[src/rtl/ie_arbiter_if.sv]
// Bundle of IE arbitration signals: requester/IE side (master) and arbiter side (slave).
interface ie_arbiter_if;
  logic [3:0] req;
  logic       job_done;
  logic       tag_status;
  logic [3:0] gnt;
  logic [3:0] done;
  logic       ie_en;
  logic [1:0] ie_sel;
  logic       timeout_err;

  modport master (
    output req, job_done, tag_status,
    input  gnt, done, ie_en, ie_sel, timeout_err
  );

  modport slave (
    input  req, job_done, tag_status,
    output gnt, done, ie_en, ie_sel, timeout_err
  );
endinterface

[src/rtl/ie_arbiter.sv]
// Fixed-priority, non-preemptive owner arbiter for the shared IE (INIT > OCU > PARSE > SCU).
// Define IE_ARB_TIMEOUT_EN to build the BUSY watchdog that forces a release and sets timeout_err.
module ie_arbiter #(
  parameter int GAP_CYC     = 1,
  parameter int TIMEOUT_CYC = 1023,
  parameter int CNT_W       = 10
) (
  input logic        DOUB_BLF,
  input logic        rst,
  ie_arbiter_if.slave bus
);

  typedef enum logic [1:0] {IDLE, BUSY, RELEASE} state_t;

  state_t     state_reg, state_next;
  logic [3:0] gnt_reg, gnt_next;
  logic [3:0] done_reg, done_next;
  logic [1:0] sel_reg, sel_next;
  logic       ie_en_reg;
  logic [3:0] gap_cnt_reg, gap_cnt_next;
  logic [1:0] win;
  logic       any_req;
  logic       owner_req;
  logic       timeout_hit;

  // Lowest set index wins, so scan from the top down and let lower bits overwrite.
  always_comb begin
    win = 2'd0;
    for (int i = 3; i >= 0; i--) begin
      if (bus.req[i]) win = 2'(i);
    end
  end

  assign any_req   = |bus.req;
  assign owner_req = bus.req[sel_reg];

  always_ff @(posedge DOUB_BLF) begin
    if (rst) begin
      state_reg   <= IDLE;
      gnt_reg     <= '0;
      done_reg    <= '0;
      sel_reg     <= '0;
      ie_en_reg   <= 1'b0;
      gap_cnt_reg <= '0;
    end else begin
      state_reg   <= state_next;
      gnt_reg     <= gnt_next;
      done_reg    <= done_next;
      sel_reg     <= sel_next;
      ie_en_reg   <= |gnt_next;
      gap_cnt_reg <= gap_cnt_next;
    end
  end

  always_comb begin
    state_next = state_reg;
    case (state_reg)
      IDLE:    if (!bus.tag_status && any_req) state_next = BUSY;
      BUSY:    if (bus.job_done || !owner_req || bus.tag_status || timeout_hit)
                 state_next = RELEASE;
      RELEASE: if (gap_cnt_reg == 4'(GAP_CYC - 1)) state_next = IDLE;
      default: state_next = IDLE;
    endcase
  end

  // job_done outranks abort, kill and timeout so a finished job always reports completion.
  always_comb begin
    gnt_next     = '0;
    done_next    = '0;
    sel_next     = sel_reg;
    gap_cnt_next = '0;
    case (state_reg)
      IDLE: begin
        if (!bus.tag_status && any_req) begin
          gnt_next = 4'b0001 << win;
          sel_next = win;
        end
      end
      BUSY: begin
        if (bus.job_done)
          done_next = gnt_reg;
        else if (owner_req && !bus.tag_status && !timeout_hit)
          gnt_next = gnt_reg;
      end
      RELEASE: gap_cnt_next = gap_cnt_reg + 4'd1;
      default: ;
    endcase
  end

`ifdef IE_ARB_TIMEOUT_EN
  logic [CNT_W-1:0] to_cnt_reg;
  logic             err_reg;

  // Counter holds BUSY cycles already elapsed, so the TIMEOUT_CYC-th cycle sees TIMEOUT_CYC-1.
  assign timeout_hit = (state_reg == BUSY) && (to_cnt_reg == CNT_W'(TIMEOUT_CYC - 1));

  always_ff @(posedge DOUB_BLF) begin
    if (rst) begin
      to_cnt_reg <= '0;
      err_reg    <= 1'b0;
    end else begin
      to_cnt_reg <= (state_reg == BUSY) ? to_cnt_reg + 1'b1 : '0;
      if (timeout_hit && !bus.job_done) err_reg <= 1'b1;
    end
  end

  assign bus.timeout_err = err_reg;
`else
  logic [31:0] unused_cfg;
  assign unused_cfg      = 32'(TIMEOUT_CYC) ^ 32'(CNT_W);
  assign timeout_hit     = 1'b0;
  assign bus.timeout_err = 1'b0;
`endif

  assign bus.gnt    = gnt_reg;
  assign bus.done   = done_reg;
  assign bus.ie_sel = sel_reg;
  assign bus.ie_en  = ie_en_reg;

endmodule

[src/flat_wrapper.sv]
// flat-port wrapper written by rule: the top's interface ports become plain ports
module ie_arbiter_flat 
#(
  parameter int GAP_CYC     = 1,
  parameter int TIMEOUT_CYC = 1023,
  parameter int CNT_W       = 10
)
  (DOUB_BLF, rst, bus_req, bus_job_done, bus_tag_status, bus_gnt, bus_done, bus_ie_en, bus_ie_sel, bus_timeout_err);
  ie_arbiter_if bus_i ();
  input logic DOUB_BLF;
  input logic rst;
  input wire logic [$bits(bus_i.req)-1:0] bus_req;
  input wire logic [$bits(bus_i.job_done)-1:0] bus_job_done;
  input wire logic [$bits(bus_i.tag_status)-1:0] bus_tag_status;
  output wire logic [$bits(bus_i.gnt)-1:0] bus_gnt;
  output wire logic [$bits(bus_i.done)-1:0] bus_done;
  output wire logic [$bits(bus_i.ie_en)-1:0] bus_ie_en;
  output wire logic [$bits(bus_i.ie_sel)-1:0] bus_ie_sel;
  output wire logic [$bits(bus_i.timeout_err)-1:0] bus_timeout_err;
  assign bus_i.req = bus_req;
  assign bus_i.job_done = bus_job_done;
  assign bus_i.tag_status = bus_tag_status;
  assign bus_gnt = bus_i.gnt;
  assign bus_done = bus_i.done;
  assign bus_ie_en = bus_i.ie_en;
  assign bus_ie_sel = bus_i.ie_sel;
  assign bus_timeout_err = bus_i.timeout_err;
  ie_arbiter #(.GAP_CYC(GAP_CYC), .TIMEOUT_CYC(TIMEOUT_CYC), .CNT_W(CNT_W)) u_core (.DOUB_BLF(DOUB_BLF), .rst(rst), .bus(bus_i));
endmodule
[config.mk]
export PLATFORM = ihp-sg13g2
export DESIGN_NAME = ie_arbiter_flat
export DESIGN_NICKNAME = d
export VERILOG_FILES = /design/src/rtl/ie_arbiter_if.sv /design/src/rtl/ie_arbiter.sv /design/src/flat_wrapper.sv
export SDC_FILE = /design/constraint.sdc
export NUM_CORES = 1
export LEC_CHECK = 0
export ABC_AREA = 0
export BUFFER_PORTS_ARGS = -buffer_cell sg13g2_buf_2
export CAP_MARGIN = 15
export CORE_MARGIN = 24
export CORE_UTILIZATION = 25
export DETAILED_ROUTE_END_ITERATION = 10
export PLACE_DENSITY = 0.45
export SYNTH_ARGS = -nofsm -noshare
export SYNTH_HDL_FRONTEND = slang
export SYNTH_SLANG_ARGS = --single-unit
[constraint.sdc]
create_clock -name DOUB_BLF -period 1.5 [get_ports DOUB_BLF]
set_input_delay 0.3 -clock DOUB_BLF [delete_from_list [all_inputs] [get_ports DOUB_BLF]]
set_output_delay 0.3 -clock DOUB_BLF [all_outputs]
set_load 0.03 [all_outputs]
### After elaboration in Yosys (flattened, before gate mapping)

Index checks and enable logic that the tools add are counted.
W data, S select, Z words.

| operators by class | value |
|---|---|
| magnitude comparators | 1 |
| eq/ne operators | 5 |
| mux-type cells | 14 |
| add/sub/neg operators | 1 |
| reductions and logical operators | 14 |
| shifts and indexed selects | 1 |
| bitwise logic cells | 3 |

Operator list:

| kind | count |
|---|---|
| $mux W2 | 7 |
| $mux W4 | 3 |
| $pmux W4 S2 | 1 |
| $reduce_or A4 Y1 | 2 |
| $ne A2 B1 Y1 const B | 3 |
| $pmux W2 S3 | 1 |
| $add A4 B1 Y4 const B | 1 |
| $logic_not A4 Y1 | 1 |
| $shl A1 B2 Y4 const A | 1 |
| $lt A2 B3 Y1 const B | 1 |
| $not A1 Y1 | 3 |
| $reduce_and A3 Y1 | 1 |
| $reduce_or A3 Y1 | 1 |
| $bmux W1 S2 | 1 |
| $eq A2 B1 Y1 const B | 1 |
| $eq A2 B2 Y1 const B | 1 |
| $logic_and A1 B1 Y1 | 2 |
| $logic_not A1 Y1 | 2 |
| $logic_not A2 Y1 | 1 |
| $logic_or A1 B1 Y1 | 2 |
| $reduce_and A2 Y1 | 1 |
| $reduce_or A2 Y1 | 1 |
| $mux W1 | 1 |

| word-level totals | value |
|---|---|
| input port bits | 8 |
| output and inout port bits | 12 |
| bits in registers | 17 |

### Longest topological paths before layout

Gate-level depths: netlist of run 1.

| depth | value |
|---|---|
| word-level depth | 8 |
| gate-level depth with buffers | 4 |
| depth with buffers taken out | 4 |

### Least setup slack after synthesis of run 1

Ideal clock, no wire load.

| path | value |
|---|---|
| kind | reg-to-reg |
| start point | register u_core.sel_reg[1] (netlist: u_core.bus.ie_sel[1]) |
| end point | register u_core.ie_en_reg (netlist: u_core.bus.ie_en) |
| required time | 1370 ps |
| arrival | 863 ps |
| clock period less this slack | 993 ps |
| buffers on the path | 0 |
| cell stages (with the launch flop) | 5 |
| setup slack | 507 ps |
| cell sequence | dfrbpq_1 -> mux2_1 -> and3_1 -> o21ai_1 -> o21ai_1 |

| on the way | value |
|---|---|
| cells in the longest elaborated chain, start to end | 7 |

Ends and longest elaborated chain:

| what | RTL line | RTL |
|---|---|---|
| start, declared | ie_arbiter.sv:18 | `logic [1:0] sel_reg, sel_next;` |
| start signal, assigned | ie_arbiter.sv:49 | `sel_reg <= sel_next;` |
| $bmux W1 S2 | ie_arbiter.sv:35 | `assign owner_req = bus.req[sel_reg];` |
| $mux W1 (implied by the code) | ie_arbiter.sv:35 |  |
| $logic_and A1 B1 Y1 | ie_arbiter.sv:82 | `else if (owner_req && !bus.tag_status && !timeout_hit)` |
| $mux W4 | ie_arbiter.sv:82 |  |
| $mux W4 | ie_arbiter.sv:80 | `if (bus.job_done)` |
| $pmux W4 S2 | ie_arbiter.sv:72 | `case (state_reg)` |
| $reduce_or A4 Y1 | ie_arbiter.sv:50 | `ie_en_reg <= \|gnt_next;` |
| end signal, assigned | ie_arbiter.sv:50 |  |
| end, declared | ie_arbiter.sv:19 | `logic ie_en_reg;` |

Every way passes these cells. The select of a mux whose other input is x is not followed.
A chain may end at the register's enable or synchronous reset.

### Final worst setup path of run 1

Ends and elaborated chain as after synthesis.

==> results of run 1 <==
metal layers:
layer	share of wire (%)	routed length, um
Metal5	0	0
Metal4	0.36	9
Metal3	42	1080
Metal2	57	1450
cell families (layout without fill, tap and decap cells):
| family | Yosys count | count (layout) | share of synthesized area (%) |
|---|---|---|---|
| xor+xnor | 3 | 3 | 3.10 |
| mux | 2 | 2 | 2.59 |
| buf+inv | 9 | 34 | 3.62 |
| compound gates | 13 | 13 | 9.06 |
| other cells | 2 | 18 | 1.03 |
| flops | 17 | 17 | 59.4 |
| simple gates | 30 | 30 | 21.2 |
critical path, cell delays in order (launching register included):
cell      delay (ps)
dfrbpq_1         220
mux2_1           180
and3_1           100
o21ai_1          260
o21ai_1          120
path summary, 6_finish.rpt:
path	slack, ps	endpoint
max	490	u_core.bus.ie_en
min	270	u_core.bus.ie_sel[0]
max reg2reg	490	u_core.bus.ie_en
min reg2reg	330	u_core.gap_cnt_reg[0]
through the flow:
stage / cell area (sq um) / hold slack [ps] / setup WS, ps / util, %
2_1_floorplan: 1520 / 282 / 507 / -
3_3_place_gp: 1670 / 305 / 343 / 31.1
3_5_place_dp: 1670 / 314 / 355 / 31.1
4_1_cts: 1760 / 259 / 463 / 32.8
5_1_grt: 1760 / 263 / 401 / 32.8
6_report: 1760 / 270 / 492 / 32.8
layout make-up:
class                      count  area, sq um
clock inverter                 3         16.3
clock buffer                   5         72.6
inverter                       8         43.5
sequential                    17          833
multi-input combinational     48          504
fill                         379         3610
timing repair buffer          18          163
tie                           18          131
layout by cell type (no fill, tap or decap):
| cell type | instances |
|---|---|
| a21o_1 | 1 |
| a21oi_1 | 2 |
| a221oi_1 | 1 |
| and3_1 | 6 |
| buf_2 | 18 |
| buf_4 | 5 |
| dfrbpq_1 | 17 |
| inv_1 | 11 |
| mux2_1 | 2 |
| nand2_1 | 3 |
| nand3_1 | 3 |
| nand3b_1 | 1 |
| nand4_1 | 1 |
| nor2_1 | 8 |
| nor2b_1 | 2 |
| nor3_2 | 2 |
| nor4_1 | 2 |
| o21ai_1 | 9 |
| or2_1 | 2 |
| tiehi | 17 |
| tielo | 1 |
| xnor2_1 | 1 |
| xor2_1 | 2 |
where the power goes:
group | switching, mW | internal (mW) | total, mW
clock | 0.112 | 0.128 | 0.241
combinational | 0.0377 | 0.0235 | 0.0612
sequential | 0.00647 | 0.628 | 0.635
total | 0.156 | 0.780 | 0.936
==> metrics.txt, run 1 <==
outcome finished clean; DRT Pass-1 Iters 4; max_slew headroom 87.5%; startpoint types flop; RR Startpoint u_core.bus.ie_sel[1]; dpl cells 109; first-pass GRT wire length 4130 um; initial core utilization 26.1%; Seq/Total Area, Yosys 59.4%; min Tclk post-route 1010 ps; Via density 4.98; P&R area growth vs syn 25.7%; Metal4 Use GR 0%; Fin. Hold Viols 0; # rows 19; grt peak-use layer Metal2; most used flip-flop cell after synthesis dfrbpq_1; fin crit share 67.2%; die area 15,100 sq um; worst r2r path cells 4; clock sinks 17; setup TNS 0 ps; RSZ-0062 raised after global routing false; postcts setup bufs 0; most frequent cell after synthesis dfrbpq_1; clock latency on the worst-skew pair 190 ps; number of global-route vias before repair 662; max-fanout violation count 0; leading area contributor after synthesis dfrbpq_1; Die Span Y 123 um; Post-synth top cells dfrbpq_1, o21ai_1, inv_1, nor2_1, and3_1; CTS tree done; Metal3 Usage GRT 4.03%; Max Slew Vio Count 0; Setup Viol. Count Final 0; critical path type reg -> reg; P_leak 227 nW; drt wl/cell 21.7 um; Crit. End Element flop; Yosys cell types 22; final std cells w/o fill 117; dominant cells by area after synthesis dfrbpq_1, o21ai_1, and3_1, nor2_1, inv_1; Post-CTS Hold Buffers 0; Mapped Cells 76; drt drc 0; core area 5380 sq um; WP data required 1560 ps; total number of vias 583; PD cells 531 nW/um^2; Max clock buf depth 2; f_max 992 MHz; Mapped Area 1400 sq um; worst-path fanout max 6; Total Routed Length 2540 um; Metal2 usage 6.56%; H-tree Lvls 2; Power, Total 936 uW; final antenna-violating net count 0; HP Start rst; antenna violations before repair 0; Detailed Route Iter0 Violations 19; share of layout cells above drive strength 1 21.4%; Max IR drop VDD 2240 uV; CTS clk-pin slew, worst paths 40 ps; GRT Residual Overflow 0; Tap Cells 0; I/O pin total 20; post-cts sizing count 0; CP Data Arrival Time 1070 ps; Syn Area/Cell 18.5 sq um; antenna diode count 0; fin nets 124; CTS root buf buf_4; Worst-Margin Slew 313 ps; CTS Buf Count 5; die width 123 um; GR Util All Layers 2.57%; Hold Path Depth 2; port bufs 18; Hold Crit Class in -> reg; critical path startpoint u_core.bus.ie_sel[1]; Max-Cap Viols 0; flops & latches, synth 17; RD Place Congestion 0.490; Synth top area share 59.4%; YS warnings 1; dpl hpwl 1990 um; largest net degree at the start of global routing 7; Worst Skew 4.89 ps
No activity file was read; power rests on OpenSTA's default activity.
==> inputs of run 2 (changes only) <==
ABC_AREA = 1   (was 0)
clock period = 0.99 ns   (was 1.5 ns; I/O delays follow)
==> run 2 against run 1 <==
Net effect: die area rose by 4.2%; fmax rose by 13%; synthesized cell count rose by 24%; sequential share of layout area fell by 2.8 points; worst setup slack got worse by 400 ps; critical endpoint unchanged; largest cell class unchanged; largest power group unchanged.
==> metrics.txt, run 2 <==
CTS clk-pin slew, worst paths 40 ps (about the same); CP Data Arrival Time 960 ps (-110 ps); Total Routed Length 2590 um (+2.2%); Syn Area/Cell 16.0 sq um (-14%); DRT Pass-1 Iters 3 (-1); Max clock buf depth 2 (unchanged); critical path type reg -> reg; flops & latches, synth 17 (unchanged); HP Start rst; max-fanout violation count 0 (unchanged); GR Util All Layers 2.49% (-0.082 points); drt wl/cell 18.9 um (-13%); Seq/Total Area, Yosys 55.5% (-3.9 points); Synth top area share 55.5% (-3.9 points); number of global-route vias before repair 724 (+9.4%); fin crit share 90.4% (+23 points); RD Place Congestion 0.494 (+0.73%); clock sinks 17 (unchanged); H-tree Lvls 2 (unchanged); port bufs 18 (unchanged); # rows 19 (unchanged); hold_ws 174 ps (-95.9 ps); outcome finished clean; dpl hpwl 2170 um (+9.1%); most frequent cells in the layout buf_2, tiehi, dfrbpq_1, inv_1, nand2_1; Yosys cell types 21 (-4.5%); CTS tree done; P_leak 232 nW (+2.1%); Detailed Route Iter0 Violations 23 (+4); worst-path fanout max 6 (unchanged); PD cells 764 nW/um^2 (+44%); Tap Cells 0 (unchanged); min Tclk post-route 895 ps (-113 ps); Via density 4.85 (-2.7%); RR Startpoint u_core.bus.ie_sel[0]; WP data required 1050 ps (-510 ps); die area 15,700 sq um (+4.2%); Worst-Margin Slew 250 ps (-62.8 ps); largest net degree at the start of global routing 7 (unchanged); Setup Viol. Count Final 0 (unchanged); GRT Residual Overflow 0 (unchanged); Fin. Hold Viols 0 (unchanged); Max Slew Vio Count 0 (unchanged); fin area 1880 sq um (+6.5%); dpl cells 129 (+18%); drt drc 0 (unchanged); first-pass GRT wire length 4180 um (+1.2%); Layout fillers 386 (+1.8%); total number of vias 664 (+14%); max_slew headroom 90.0% (+2.5 points); leading area contributor after synthesis dfrbpq_1; f_max 1120 MHz (+13%); startpoint types flop; antenna diode count 0 (unchanged); YS warnings 1 (unchanged); most frequent cell after synthesis dfrbpq_1; most used flip-flop cell after synthesis dfrbpq_1; Power, Total 1.43 mW (+53%); Max-Cap Viols 0 (unchanged); clock latency on the worst-skew pair 180 ps (about the same); RSZ-0062 raised after global routing false; P&R area growth vs syn 25.2%; Mapped Area 1500 sq um (+7.0%); dominant cells by area after synthesis dfrbpq_1, a21oi_1, nand3_1, nand2_1, nor2_2; Die Span Y 125 um (+2.1%); critical path startpoint u_core.bus.ie_sel[0]; initial core utilization 27.0% (+0.96 points); share of layout cells above drive strength 1 27.7% (+6.4 points); Post-CTS Hold Buffers 0 (unchanged); setup TNS 0 ps (unchanged); Post-synth top cells dfrbpq_1, nand2_1, a21oi_1; core area 5550 sq um (+3.2%); area after detailed placement 1790 sq um (+6.7%); antenna violations before repair 0 (unchanged); CTS root buf buf_4; fin nets 144 (+16%); most common cell after layout, fill and taps aside buf_2; Worst Skew 3.12 ps (-1.77 ps); Crit. End Element flop; die width 125 um (+2.1%); final std cells w/o fill 137 (+17%); I/O pin total 20 (unchanged); Hold Crit Class in -> reg; CTS Buf Count 5 (unchanged); Max IR drop VDD 5110 uV (+130%); Mapped Cells 94 (+24%); final antenna-violating net count 0 (unchanged)
run 2: cell count changes after synthesis, sizes merged, moves of 4 or more:
cell   delta
a21oi     +9
and3      -6
nand2    +12
nand3     +6
nor2      +4
o21ai     -7
run 2: kinds of logic (layout without fill, tap and decap cells):
kind of cell	count (synthesis)	in the layout	synth area share [%]
AND/OR/NAND/NOR	48	48	29.1
buffers and inverters	13	40	5.20
AO/OA/AOI/OAI	14	14	9.19
flip-flops	17	17	55.5
other	2	18	0.967
run 2: what timing repair did:
item | in CTS | in global routing
endpoints found under the setup margin | 0 | 1
hold endpoints to repair | 0 | 0
gates resized for setup | 0 | 1
setup buffers | 0 | 0
run 2: path summary, 6_finish.rpt:
path         depth (start not counted)  slack (ps)                    end
max reg2reg                          5         100       u_core.bus.ie_en
min reg2reg                          1         270  u_core.gap_cnt_reg[0]
max                                  5         100       u_core.bus.ie_en
min                                  2         170    u_core.state_reg[1]
run 2: cell type report:
cell class / count / area [sq um] / share of cell area [%]
flip-flops and latches: 17 / 835 / 44.4
multi-input cells: 62 / 575 / 30.6
inverters: 11 / 63.5 / 3.38
tie cells: 18 / 131 / 6.96
clock buffers: 5 / 72.6 / 3.86
repair buffers: 21 / 185 / 9.86
clock inverters: 3 / 16.3 / 0.870
run 2: report_power, final:
| group | switching (mW) | internal, mW |
|---|---|---|
| clock | 0.160 | 0.194 |
| combinational | 0.0739 | 0.0416 |
| sequential | 0.0106 | 0.955 |
| total | 0.244 | 1.19 |
run 2: routing by layer:
layer | wire length [um] | GRT usage, % | vias to the layer above
Metal1 | - | - | 384
Metal2 | 1370 | 5.71 | 280
Metal3 | 1220 | 4.39 | 0
Metal4 | 0 | 0 | 0
Metal5 | 0 | 0 | -
run 2: worst max-delay path, cell delays in order (launching register included):
cell      delay [ps]
dfrbpq_2         210
o21ai_1          230
nand3_1          180
nand2_2           60
nor2_2            40
a21oi_2           50
run 2: metrics by stage:
stage	setup slack [ps]	utilization, %
floorplan	98.3	-
global placement	8.95	32.2
detailed placement	15.3	32.2
CTS	57.8	33.8
global route	11.0	33.8
finish	95.0	33.8
==> inputs of run 3 (changes only) <==
CTS_BUF_LIST = sg13g2_buf_8   (was not set)
RECOVER_POWER = 25   (was not set)
==> run 3 against run 2 <==
Net effect: worst setup slack gained 6.9 ps; final cell count is the same; via count shrank 0.45%; non-clock buffer count is the same; sequential power is essentially flat; utilization grew 0.59 points; wire length shrank 0.89%; global-route usage is essentially flat; clock power grew 60%; largest cell class unchanged.
==> metrics.txt, run 3 (synthesis gave the netlist of run 2 again) <==
setup ws final 102 ps (+6.92 ps); # rows 19 (unchanged); Fin. Hold Viols 0 (unchanged); CTS clk-pin slew, worst paths 30 ps (about the same); fin area 1910 sq um (+1.7%); fin nets 144 (unchanged); P_leak 231 nW (-0.52%); GR Util All Layers 2.49% (-0.0064 points); Setup Viol. Count Final 0 (unchanged); PD cells 863 nW/um^2 (+13%); largest net degree at the start of global routing 7 (unchanged); most common cell after layout, fill and taps aside tiehi; Total Routed Length 2570 um (-0.89%); antenna violations before repair 0 (unchanged); f_max 1130 MHz (+0.78%); critical path startpoint u_core.bus.ie_sel[0]; HP Start rst; Max-Cap Viols 0 (unchanged); Via density 4.82 (-0.45%); share of layout cells above drive strength 1 22.6% (-5.1 points); Metal2 usage 5.71% (unchanged); CTS root buf buf_8; clock sinks 17 (unchanged); die area 15,700 sq um (unchanged); Max IR drop VDD 4430 uV (-13%); CP Data Arrival Time 900 ps (-60 ps); initial core utilization 27.0% (unchanged); CTS Buf Count 5 (unchanged); critical path type reg -> reg; total number of vias 661 (-0.45%); GRT Residual Overflow 0 (unchanged); drt wl/cell 18.8 um (-0.89%); dpl hpwl 2170 um (unchanged); max_slew headroom 90.0% (about the same); grt peak-use layer Metal2; number of global-route vias before repair 723 (-0.14%); WP data required 1000 ps (-50 ps); drt drc 0 (unchanged); setup TNS 0 ps (unchanged); most frequent cells in the layout tiehi, dfrbpq_1, inv_1, nand2_1, buf_2; Worst Skew 1.36 ps (-1.76 ps); I/O pin total 20 (unchanged); Power, Total 1.65 mW (+15%); core area 5550 sq um (unchanged); fin crit share 89.7% (-0.70 points); P&R area growth vs syn 27.3%; first-pass GRT wire length 4160 um (-0.36%); H-tree Lvls 2 (unchanged); Metal4 Use GR 0% (unchanged); port bufs 18 (unchanged); Metal3 Usage GRT 4.37% (-0.023 points); DRT Pass-1 Iters 3 (unchanged); area after detailed placement 1790 sq um (unchanged); Worst-Margin Slew 252 ps (+1.55 ps); clock latency on the worst-skew pair 140 ps (-40 ps); RSZ-0062 raised after global routing false; Max clock buf depth 2 (unchanged); CTS tree done; worst-path fanout max 6 (unchanged); Finished Core Util 34.4% (+0.59 points); Setup Slack @ Placement 15.3 ps (unchanged); RR Startpoint u_core.bus.ie_sel[0]; min Tclk post-route 888 ps (-6.92 ps); max-fanout violation count 0 (unchanged); Max Slew Vio Count 0 (unchanged); Tap Cells 0 (unchanged); die width 125 um (unchanged); RD Place Congestion 0.494 (unchanged); startpoint types flop; Hold Crit Class in -> reg; antenna diode count 0 (unchanged); Die Span Y 125 um (unchanged); Detailed Route Iter0 Violations 22 (-4.3%); final antenna-violating net count 0 (unchanged); outcome finished clean; Crit. End Element flop
[run 3: cell types whose count changed in the layout (fill, tap and decap cells not counted)]
cell / delta
buf_4: -5
buf_1: +7
buf_8: +5
buf_2: -7
[run 3: worst paths after layout]
kind	endpoint	slack, ps	cells past startpoint
setup / recovery	u_core.bus.ie_en	100	5
hold / removal	u_core.state_reg[1]	220	2
hold reg to reg	u_core.gap_cnt_reg[0]	270	1
setup reg to reg	u_core.bus.ie_en	100	5
[run 3: worst max-delay path: stages (launching register included)]
cell      delay [ps]
dfrbpq_2         200
o21ai_1          230
nand3_1          180
nand2_2           60
nor2_2            40
a21oi_2           50
[run 3: stage by stage]
stage	instances	hold WS (ps)
after floorplan	110	245
after global placement	129	263
after global routing	137	231
after detailed placement	129	266
after CTS	137	221
final	137	222
[run 3: what timing repair did]
item / CTS / global route
setup buffers: 0 / 0
hold buffers: 0 / 0
gates resized for setup: 0 / 1
setup endpoints to repair: 0 / 1
[run 3: power by group]
group | switching (mW) | total (mW) | internal (mW)
clock network | 0.186 | 0.566 | 0.380
logic | 0.0738 | 0.114 | 0.0402
registers | 0.0105 | 0.968 | 0.958
[run 3: final cells by class]
type                            instances  area [sq um]
Clock buffer                            5           118
Clock inverter                          3          16.3
Fill cell                             388          3640
Inverter                               11          63.5
Multi-Input combinational cell         62           575
Sequential cell                        17           835
Tie cell                               18           131
Timing Repair Buffer                   21           172
[run 3: per-layer routing]
layer	routed length (um)	up-vias	share of wire (%)
Metal1	-	384	-
Metal2	1360	275	53
Metal3	1210	2	47
Metal4	6	0	0.23
Metal5	0	-	0
